<file path="src/rtl/baej_pkg.sv">
// Shared constants for the Baej 16-bit processor control path.
// Opcodes, ALU functions, write-back selects and FSM state codes.
package baej_pkg;

  localparam logic [3:0] OP_ADD  = 4'h0;
  localparam logic [3:0] OP_SUB  = 4'h1;
  localparam logic [3:0] OP_AND  = 4'h2;
  localparam logic [3:0] OP_OR   = 4'h3;
  localparam logic [3:0] OP_SLT  = 4'h4;
  localparam logic [3:0] OP_ADDI = 4'h5;
  localparam logic [3:0] OP_LW   = 4'h6;
  localparam logic [3:0] OP_SW   = 4'h7;
  localparam logic [3:0] OP_BEQ  = 4'h8;
  localparam logic [3:0] OP_BNE  = 4'h9;
  localparam logic [3:0] OP_J    = 4'hA;
  localparam logic [3:0] OP_CALL = 4'hB;
  localparam logic [3:0] OP_RET  = 4'hC;
  localparam logic [3:0] OP_IN   = 4'hD;
  localparam logic [3:0] OP_OUT  = 4'hE;
  localparam logic [3:0] OP_NOP  = 4'hF;

  localparam logic [2:0] ALU_ADD   = 3'b000;
  localparam logic [2:0] ALU_SUB   = 3'b001;
  localparam logic [2:0] ALU_AND   = 3'b010;
  localparam logic [2:0] ALU_OR    = 3'b011;
  localparam logic [2:0] ALU_SLT   = 3'b100;
  localparam logic [2:0] ALU_PASSB = 3'b111;

  localparam logic [1:0] RS_ALU = 2'd0;
  localparam logic [1:0] RS_MEM = 2'd1;
  localparam logic [1:0] RS_IO  = 2'd2;
  localparam logic [1:0] RS_RA  = 2'd3;

  typedef enum logic [4:0] {
    S_FETCH    = 5'd0,
    S_DECODE   = 5'd1,
    S_ALU_R    = 5'd2,
    S_ALU_WB   = 5'd3,
    S_ADDI_EX  = 5'd4,
    S_ADDI_WB  = 5'd5,
    S_MEM_ADDR = 5'd6,
    S_LW_RD    = 5'd7,
    S_LW_WB    = 5'd8,
    S_SW_WR    = 5'd9,
    S_BRANCH   = 5'd10,
    S_JUMP     = 5'd11,
    S_CALL     = 5'd12,
    S_RET      = 5'd13,
    S_IN_WB    = 5'd14,
    S_OUT      = 5'd15,
    S_RESET    = 5'd31
  } state_e;

endpackage

</file>
<file path="src/rtl/baej_control_fsm.sv">
// Multi-cycle control FSM for the Baej processor.
// Sequences PC/memory and register/ALU strobes from the opcode.
module baej_control_fsm
  import baej_pkg::*;
(
  input  logic       clk,
  input  logic       Reset,
  input  logic [3:0] op,
  output logic       PCsrc,
  output logic       writePC,
  output logic       writeRA,
  output logic       ImRPC,
  output logic       Memsrc,
  output logic       MemW1,
  output logic       MemW2,
  output logic       MemR1,
  output logic       MemR2,
  output logic       writeCR,
  output logic       writeImR,
  output logic       backup,
  output logic       restore,
  output logic [1:0] Regsrc,
  output logic       RegW1,
  output logic       RegW2,
  output logic       RegR1,
  output logic       RegR2,
  output logic       ALUsrc,
  output logic       cmpeq,
  output logic       cmpne,
  output logic [2:0] ALUop,
  output logic [4:0] current_state,
  output logic [4:0] next_state
);

  state_e     state_q, state_d;
  logic [2:0] alu_r_op;

  // State register; reset wins even mid-instruction
  always_ff @(posedge clk) begin
    if (Reset) state_q <= S_RESET;
    else       state_q <= state_d;
  end

  // Next-state decode; op only matters in DECODE and MEM_ADDR
  always_comb begin
    state_d = S_FETCH;
    if (Reset) begin
      state_d = S_RESET;
    end else begin
      case (state_q)
        S_FETCH:   state_d = S_DECODE;
        S_DECODE: begin
          case (op)
            OP_ADD, OP_SUB, OP_AND,
            OP_OR, OP_SLT:   state_d = S_ALU_R;
            OP_ADDI:         state_d = S_ADDI_EX;
            OP_LW, OP_SW:    state_d = S_MEM_ADDR;
            OP_BEQ, OP_BNE:  state_d = S_BRANCH;
            OP_J:            state_d = S_JUMP;
            OP_CALL:         state_d = S_CALL;
            OP_RET:          state_d = S_RET;
            OP_IN:           state_d = S_IN_WB;
            OP_OUT:          state_d = S_OUT;
            default:         state_d = S_FETCH;
          endcase
        end
        S_MEM_ADDR: begin
          if (op == OP_SW)      state_d = S_SW_WR;
          else if (op == OP_LW) state_d = S_LW_RD;
          else                  state_d = S_FETCH;
        end
        S_ALU_R:   state_d = S_ALU_WB;
        S_ADDI_EX: state_d = S_ADDI_WB;
        S_LW_RD:   state_d = S_LW_WB;
        default:   state_d = S_FETCH;
      endcase
    end
  end

  // R-type ALU function comes straight from the low opcode bits
  assign alu_r_op = (op <= OP_SLT) ? op[2:0] : ALU_ADD;

  // Output decode: Moore on state, except ALUop/compare select
  always_comb begin
    PCsrc    = 1'b0;
    writePC  = 1'b0;
    writeRA  = 1'b0;
    ImRPC    = 1'b0;
    Memsrc   = 1'b0;
    MemW1    = 1'b0;
    MemW2    = 1'b0;
    MemR1    = 1'b0;
    MemR2    = 1'b0;
    writeCR  = 1'b0;
    writeImR = 1'b0;
    backup   = 1'b0;
    restore  = 1'b0;
    Regsrc   = RS_ALU;
    RegW1    = 1'b0;
    RegW2    = 1'b0;
    RegR1    = 1'b0;
    RegR2    = 1'b0;
    ALUsrc   = 1'b0;
    cmpeq    = 1'b0;
    cmpne    = 1'b0;
    ALUop    = ALU_ADD;
    case (state_q)
      S_FETCH: begin
        MemR1   = 1'b1;
        writePC = 1'b1;
      end
      S_DECODE: begin
        RegR1    = 1'b1;
        RegR2    = 1'b1;
        writeImR = 1'b1;
      end
      S_ALU_R: ALUop = alu_r_op;
      S_ALU_WB: begin
        RegW1 = 1'b1;
        ALUop = alu_r_op;
      end
      S_ADDI_EX:  ALUsrc = 1'b1;
      S_ADDI_WB: begin
        ALUsrc = 1'b1;
        RegW1  = 1'b1;
      end
      S_MEM_ADDR: ALUsrc = 1'b1;
      S_LW_RD: begin
        MemR2  = 1'b1;
        Memsrc = 1'b1;
        ALUsrc = 1'b1;
      end
      S_LW_WB: begin
        RegW1  = 1'b1;
        Regsrc = RS_MEM;
      end
      S_SW_WR: begin
        MemW2  = 1'b1;
        Memsrc = 1'b1;
        ALUsrc = 1'b1;
        RegR2  = 1'b1;
      end
      // writePC is qualified by the compare result in the datapath
      S_BRANCH: begin
        ALUop   = ALU_SUB;
        cmpeq   = (op == OP_BEQ);
        cmpne   = (op == OP_BNE);
        writePC = 1'b1;
        PCsrc   = 1'b1;
        ImRPC   = 1'b1;
      end
      S_JUMP: begin
        writePC = 1'b1;
        PCsrc   = 1'b1;
      end
      S_CALL: begin
        writeRA = 1'b1;
        backup  = 1'b1;
        writePC = 1'b1;
        PCsrc   = 1'b1;
      end
      S_RET: begin
        restore = 1'b1;
        writePC = 1'b1;
        PCsrc   = 1'b1;
        ImRPC   = 1'b1;
      end
      S_IN_WB: begin
        RegW1  = 1'b1;
        Regsrc = RS_IO;
      end
      S_OUT: begin
        RegR1   = 1'b1;
        writeCR = 1'b1;
      end
      default: ;
    endcase
  end

  assign current_state = state_q;
  assign next_state    = state_d;

endmodule

</file>
<file path="config.mk">
export PLATFORM = asap7
export DESIGN_NAME = baej_control_fsm
export DESIGN_NICKNAME = d
export VERILOG_FILES = /design/src/rtl/baej_pkg.sv /design/src/rtl/baej_control_fsm.sv
export SDC_FILE = /design/constraint.sdc
export NUM_CORES = 1
export LEC_CHECK = 0
export BUFFER_PORTS_ARGS = -buffer_cell BUFx2_ASAP7_75t_R
export CELL_PAD_IN_SITES_DETAIL_PLACEMENT = 1
export CELL_PAD_IN_SITES_GLOBAL_PLACEMENT = 2
export CORE_MARGIN = 2.5
export CORE_UTILIZATION = 25
export CORNER = TC
export DETAILED_ROUTE_END_ITERATION = 7
export GPL_ROUTABILITY_DRIVEN = 0
export PLACE_DENSITY_LB_ADDON = 0.1
export SYNTH_ARGS = -nofsm -noshare
export SYNTH_HDL_FRONTEND = slang
export SYNTH_SLANG_ARGS = --single-unit
</file>
<file path="constraint.sdc">
# times in ps, capacitances in fF
create_clock -name clk -period 250 [get_ports clk]
set_input_delay 12.5 -clock clk [delete_from_list [all_inputs] [get_ports clk]]
set_output_delay 12.5 -clock clk [all_outputs]
set_load 5 [all_outputs]
</file>
==> flow_summary.json, run 1 <==
{
  "outcome": "finished, violations left",
  "violations": "setup timing",
  "drt_first_pass_iters": 2,
  "max_freq_mhz": 3840,
  "p_per_area_mw_per_mm2": 6790,
  "ys_top_cells_by_count": "12 x AND3x1, 11 x BUFx2, 10 x AND2x2, 10 x AND4x1, 9 x INVx1",
  "route.m3.wl_um": 179,
  "cp.depth": 5,
  "grt_max_degree": 14,
  "first_global_vias": 1088,
  "path_delay_family": "simple AND/OR/NAND/NOR gates",
  "fin_skew_ps": 1.42,
  "holdWs_ps": 7.82,
  "wl_um": 382,
  "dp_cells": 178,
  "ant_nets": 0,
  "worstPathArrival_ps": 248,
  "crit_buf_inv": 2,
  "hold_class": "in2reg",
  "area_growth_pct": 64.1,
  "vias_per_cell": 5.99,
  "worstSetupPathType": "reg2out",
  "synth_warnings": 1,
  "finalNonFillerCells": 192,
  "worst_pin_slew_ps": 52.2,
  "grt_setup_unrepaired": "yes",
  "grt_pass1_wl_um": 559,
  "drt_iter0_drc": 21,
  "path_max_fanout": 5,
  "layout.nets": 155,
  "cts_max_level": 1,
  "synth_top_cell_by_area": "DFFHQNx1",
  "die-height_um": 11.4,
  "die_area_sq_um": 130,
  "place_hpwl_um": 316,
  "syn_area_per_cell_sq_um": 0.101,
  "drive_gt1_frac": 0.628,
  "synth_most_common_cell": "AND3x1",
  "numCtsBuffers": 3,
  "setup_viol": 11,
  "yosys-top-cells-area": "DFFHQNx1 14%, AND3x1 10%, AND4x1 10%",
  "r2r-end": "current_state[1]",
  "fin_crit_sh": 1.04,
  "pin_count": 41,
  "cts_sinks": 5,
  "wl_per_cell_um": 1.99,
  "netlist_area_sq_um": 10.2,
  "cts_tree": "done",
  "dr_wl_m4_um": 37,
  "crit_path_cell_trace": "INVx3 -> AND3x4 -> AND5x1 -> OR4x1 -> BUFx3",
  "cap_violations": 0,
  "clk_pin_slew_ps": 12,
  "clk_latency_ps": 35,
  "power.leakage_uw": 0.0176,
  "port_buffers": 38,
  "fillers": 291,
  "dr_total_vias": 1151,
  "hold_viol_final": 0,
  "reg2reg_slack_ps": 49,
  "final_util": 0.448,
  "syn_inst": 101,
  "start_util": 0.273,
  "synth-async-reset-ratio": 0,
  "largest_reg_flops": 5,
  "vdd_drop_max_v": 0.00154,
  "setup_slack_ps": -10.3,
  "r2r_start": "current_state[0]",
  "grtUsageTotal": 0.0346,
  "timing.critical_path.from": "current_state[1]",
  "slowest_delay_ps": 74,
  "reg2reg_depth": 5,
  "clock_path_buffers": 2,
  "die_x_um": 11.4,
  "min_period_ps": 260,
  "ys_seq_elements": 5,
  "row_count": 22,
  "critPathSlowestCell": "DFFHQNx2",
  "cp-endpoint": "next_state[3]",
  "yosysUniqueCellTypes": 24,
  "cp-end-kind": "primary output",
  "n_antenna_cell": 0,
  "drt_drc_violations_left": 0,
  "root_buffer": "BUFx2",
  "required_ps": 238,
  "synthFlopType": "DFFHQNx1",
  "synth_top_area_share": 0.142,
  "startpoint_type": "flip-flop",
  "gr-total-overflow": 0,
  "max_slew_margin": 0.837,
  "wl_m2_um": 131,
  "ys_seq_area_frac": 0.142,
  "core_sq_um": 37.5,
  "maxSlewViolCount": 0
}
per-stage QoR:
step	total power (uW)	worst slack (ps)	instance area [sq um]	setup TNS [ps]
finish	114	-10.3	16.8	-78.7
global route	119	-18.9	16.8	-167
CTS	110	-10.7	15.4	-84.3
detailed placement	79.4	9.57	13.9	0
global placement	79.3	12.4	13.9	0
floorplan	67.2	5.79	10.3	0
repair_timing:
item	in CTS	in global routing
hold endpoints to repair	1	0
resized for setup	25	22
hold buffers	1	0
pin swaps	9	9
setup buffers	5	4
endpoints found under the setup margin	14	16
cell usage in the layout (no fill, tap or decap), types with 2 or more instances in the layout:
cell / netlist / routed
AND2x2: 10 / 9
AND2x4: 1 / 2
AND3x1: 12 / 7
AND3x4: 0 / 4
AND4x1: 10 / 9
AND5x1: 4 / 2
AND5x2: 0 / 2
AO21x1: 4 / 4
AO221x1: 2 / 2
BUFx2: 11 / 28
BUFx3: 2 / 22
BUFx6f: 3 / 12
DFFHQNx1: 5 / 4
INVx1: 9 / 8
INVx3: 2 / 2
NAND2x1: 2 / 2
NOR2x1: 5 / 5
OA211x2: 2 / 2
OA21x2: 2 / 2
OR2x2: 3 / 3
OR4x1: 7 / 7
TIELOx1: 1 / 2
area by class of cell:
| cell class | instances | area [sq um] | area share |
|---|---|---|---|
| clock buffer | 4 | 0.292 | 0.0174 |
| tie | 2 | 0.0875 | 0.00521 |
| inverter | 11 | 0.554 | 0.0330 |
| timing repair buffer | 58 | 5.42 | 0.323 |
| sequential | 5 | 1.47 | 0.0877 |
| tap | 44 | 1.28 | 0.0764 |
| multi-input combinational | 68 | 7.68 | 0.457 |
kinds of logic after synthesis:
family / after synthesis / synth area share
xor gates and xnor gates: 1 / 0.0157
other: 1 / 0.00427
DFF: 5 / 0.142
and+or+nand+nor: 55 / 0.519
buffers and inverters: 27 / 0.191
AOI/OAI and AO/OA: 12 / 0.128
worst min-delay path by stage:
stage,slack [ps],cells past startpoint,endpoint,start
finish,8,2,current_state[4],Reset
floorplan,44,2,current_state[4],Reset
global placement,30,1,current_state[4],Reset
CTS,8,2,current_state[4],Reset
detailed placement,30,1,current_state[4],Reset
global route,7,2,current_state[4],Reset
layer usage:
layer / track usage / part of all wire / vias to the layer above
M6: 0 / 0 / 0
M2: 0.0595 / 0.34 / 622
M1: - / - / 445
M5: 0.0224 / 0.089 / 0
M4: 0.0206 / 0.097 / 27
M3: 0.0672 / 0.47 / 57
M7: 0 / 0 / -
worst register-to-register path, stage by stage, from the launching register on:
cell,delay [ps]
DFFHQNx1,68
INVx3,20
AND4x1,36
BUFx3,22
AND2x4,18
AO221x1,26
report_power, final:
group          switching (uW)  internal, uW
Combinational            33.9          27.5
Sequential               2.31          24.7
Clock                    9.69          16.0
Total                    45.9          68.2
(Power assumes the default switching activity.)
==> inputs of run 2 (changes only) <==
--- a/config.mk
+++ b/config.mk
@@ -14,6 +14,7 @@
 export DETAILED_ROUTE_END_ITERATION = 7
 export GPL_ROUTABILITY_DRIVEN = 0
 export PLACE_DENSITY_LB_ADDON = 0.1
+export SETUP_SLACK_MARGIN = 10.0
 export SYNTH_ARGS = -nofsm -noshare
 export SYNTH_HDL_FRONTEND = slang
 export SYNTH_SLANG_ARGS = --single-unit
==> constraint.sdc (replaced) <==
# times in ps, capacitances in fF
create_clock -name clk -period 260 [get_ports clk]
set_input_delay 13 -clock clk [delete_from_list [all_inputs] [get_ports clk]]
set_output_delay 13 -clock clk [all_outputs]
set_load 5 [all_outputs]
==> run 2 against run 1 <==
  * The flow still finishes with violations (setup timing)
  * Sequential share of layout area up 0.30 points
  * Power is 4.4% lower
  * Clock-buffer cell count did not move
  * Combinational power shrank 6.5%
  * Die area is the same
  * First-iteration DRC count decreased by 43%
  * Cell count fell by 2.1%
  * Critical path depth is the same
  * Via count down 4.3%
  * Cell area decreased by 4.3%
  * Worst setup slack worse by 1.6 ps
==> flow_summary.json, run 2 (same netlist as run 1, synthesis figures left out) <==
{
  "ff_latch_area_sq_um": 1.46,
  "vdd_drop_max_v": 0.00151,
  "die_x_um": 11.4,
  "cp-end-kind": "primary output",
  "cts_sinks": 5,
  "total_power_uw": 109,
  "drive_gt1_frac": 0.618,
  "setup_viol": 6,
  "wl_per_cell_um": 2.06,
  "fin_tns_setup_ps": -36.5,
  "stdcell_area_sq_um": 16.1,
  "start_util": 0.273,
  "startpoint_type": "flip-flop",
  "row_count": 22,
  "hold_class": "in2reg",
  "final_common_cell": "BUFx2",
  "wl_um": 388,
  "layout.nets": 151,
  "path_max_fanout": 5,
  "violations": "setup timing",
  "final_util": 0.429,
  "hold_viol_final": 0,
  "power.leakage_uw": 0.0163,
  "drt_first_pass_iters": 2,
  "die_area_sq_um": 130,
  "largest_reg_flops": 5,
  "maxSlewViolCount": 0,
  "numCtsBuffers": 3,
  "grt_max_degree": 14,
  "place_hpwl_um": 319,
  "outcome": "finished, violations left",
  "ant_nets": 0,
  "worstSetupPathType": "reg2out",
  "place_area_sq_um": 13.5,
  "p_per_area_mw_per_mm2": 6780,
  "setup_slack_ps": -11.9,
  "mostFrequentLayoutCells": "29 x BUFx2, 19 x BUFx3, 9 x AND4x1, 9 x BUFx6f",
  "drt_drc_violations_left": 0,
  "area_growth_pct": 57.1,
  "min_period_ps": 272,
  "grt_pass1_wl_um": 569,
  "max_slew_margin": 0.828,
  "cap_violations": 0,
  "required_ps": 247,
  "clk_latency_ps": 37,
  "worstPathArrival_ps": 259,
  "worst_pin_slew_ps": 55.1,
  "grtUsageTotal": 0.0350,
  "clock_path_buffers": 2,
  "fin_skew_ps": 2.07,
  "die-height_um": 11.4,
  "max_freq_mhz": 3680,
  "first_global_vias": 1106,
  "grt_setup_unrepaired": "yes",
  "fin_crit_sh": 1.05,
  "dr_total_vias": 1101,
  "clk_pin_slew_ps": 14,
  "vias_per_cell": 5.86,
  "gr-total-overflow": 0,
  "multi_input_comb_area_sq_um": 7.48,
  "fillers": 277,
  "cts_tree": "done",
  "n_antenna_cell": 0,
  "pin_count": 41,
  "root_buffer": "BUFx2",
  "port_buffers": 38,
  "cts_max_level": 1,
  "core_sq_um": 37.5,
  "drt_iter0_drc": 12
}
## run 2: cell types whose count changed in the layout (fill, tap and decap cells not counted), moves of 2 or more
cell,previous run,this run
AND3x2,1,3
AND3x4,4,1
BUFx3,22,19
BUFx6f,12,9
## run 2: worst paths after layout
path / startpoint / end / slack (ps) / cells after the start
setup / recovery: current_state[1] / cmpne / -12 / 5
hold / removal: Reset / current_state[4] / 6 / 2
hold reg to reg: current_state[1] / current_state[1] / 125 / 4
setup reg to reg: current_state[4] / current_state[1] / 54 / 5
## run 2: critical path: stages, from the launching register on
cell,delay [ps]
DFFHQNx1,67
INVx3,15
AND3x2,36
AND3x2,35
AND5x1,43
BUFx3,25
## run 2: metal layers
metal	wire [um]	global-route usage	up-vias	share of wire
M1	-	-	437	-
M2	118	0.0592	564	0.30
M3	193	0.0718	70	0.50
M4	47	0.0197	30	0.12
M5	28	0.0201	0	0.072
M6	0	0	0	0
M7	0	0	-	0
## run 2: area by class of cell
cell class,count,share of cell area
Clock buffer,4,0.0181
Sequential cell,5,0.0907
Tap cell,44,0.0798
Tie cell,2,0.00544
Timing Repair Buffer,54,0.306
Multi-Input combinational cell,68,0.465
Inverter,11,0.0354
## run 2: where the power goes
group	switching (uW)	internal [uW]	total [uW]
combinational	32.4	25.0	57.4
sequential	2.18	23.6	25.8
clock	10.5	15.4	25.9
total	45.0	64.0	109
## run 2: stage by stage
| stage | hold slack [ps] | setup WS, ps | cells |
|---|---|---|---|
| 2_1_floorplan | 44.5 | 15.3 | 102 |
| 3_3_place_gp | 31.5 | 18.8 | 175 |
| 3_5_place_dp | 31.8 | 13.6 | 175 |
| 4_1_cts | 7.44 | -10.4 | 186 |
| 5_1_grt | 6.98 | -18.4 | 188 |
| 6_report | 6.48 | -11.9 | 188 |
## run 2: repair_timing
item / 4_1_cts / 5_1_grt
hold buffers: 1 / 0
gates resized for setup: 33 / 13
hold endpoints to repair: 1 / 0
setup buffers: 5 / 2
pin swaps: 9 / 7
endpoints found under the setup margin: 16 / 16
gates cloned: 1 / 0
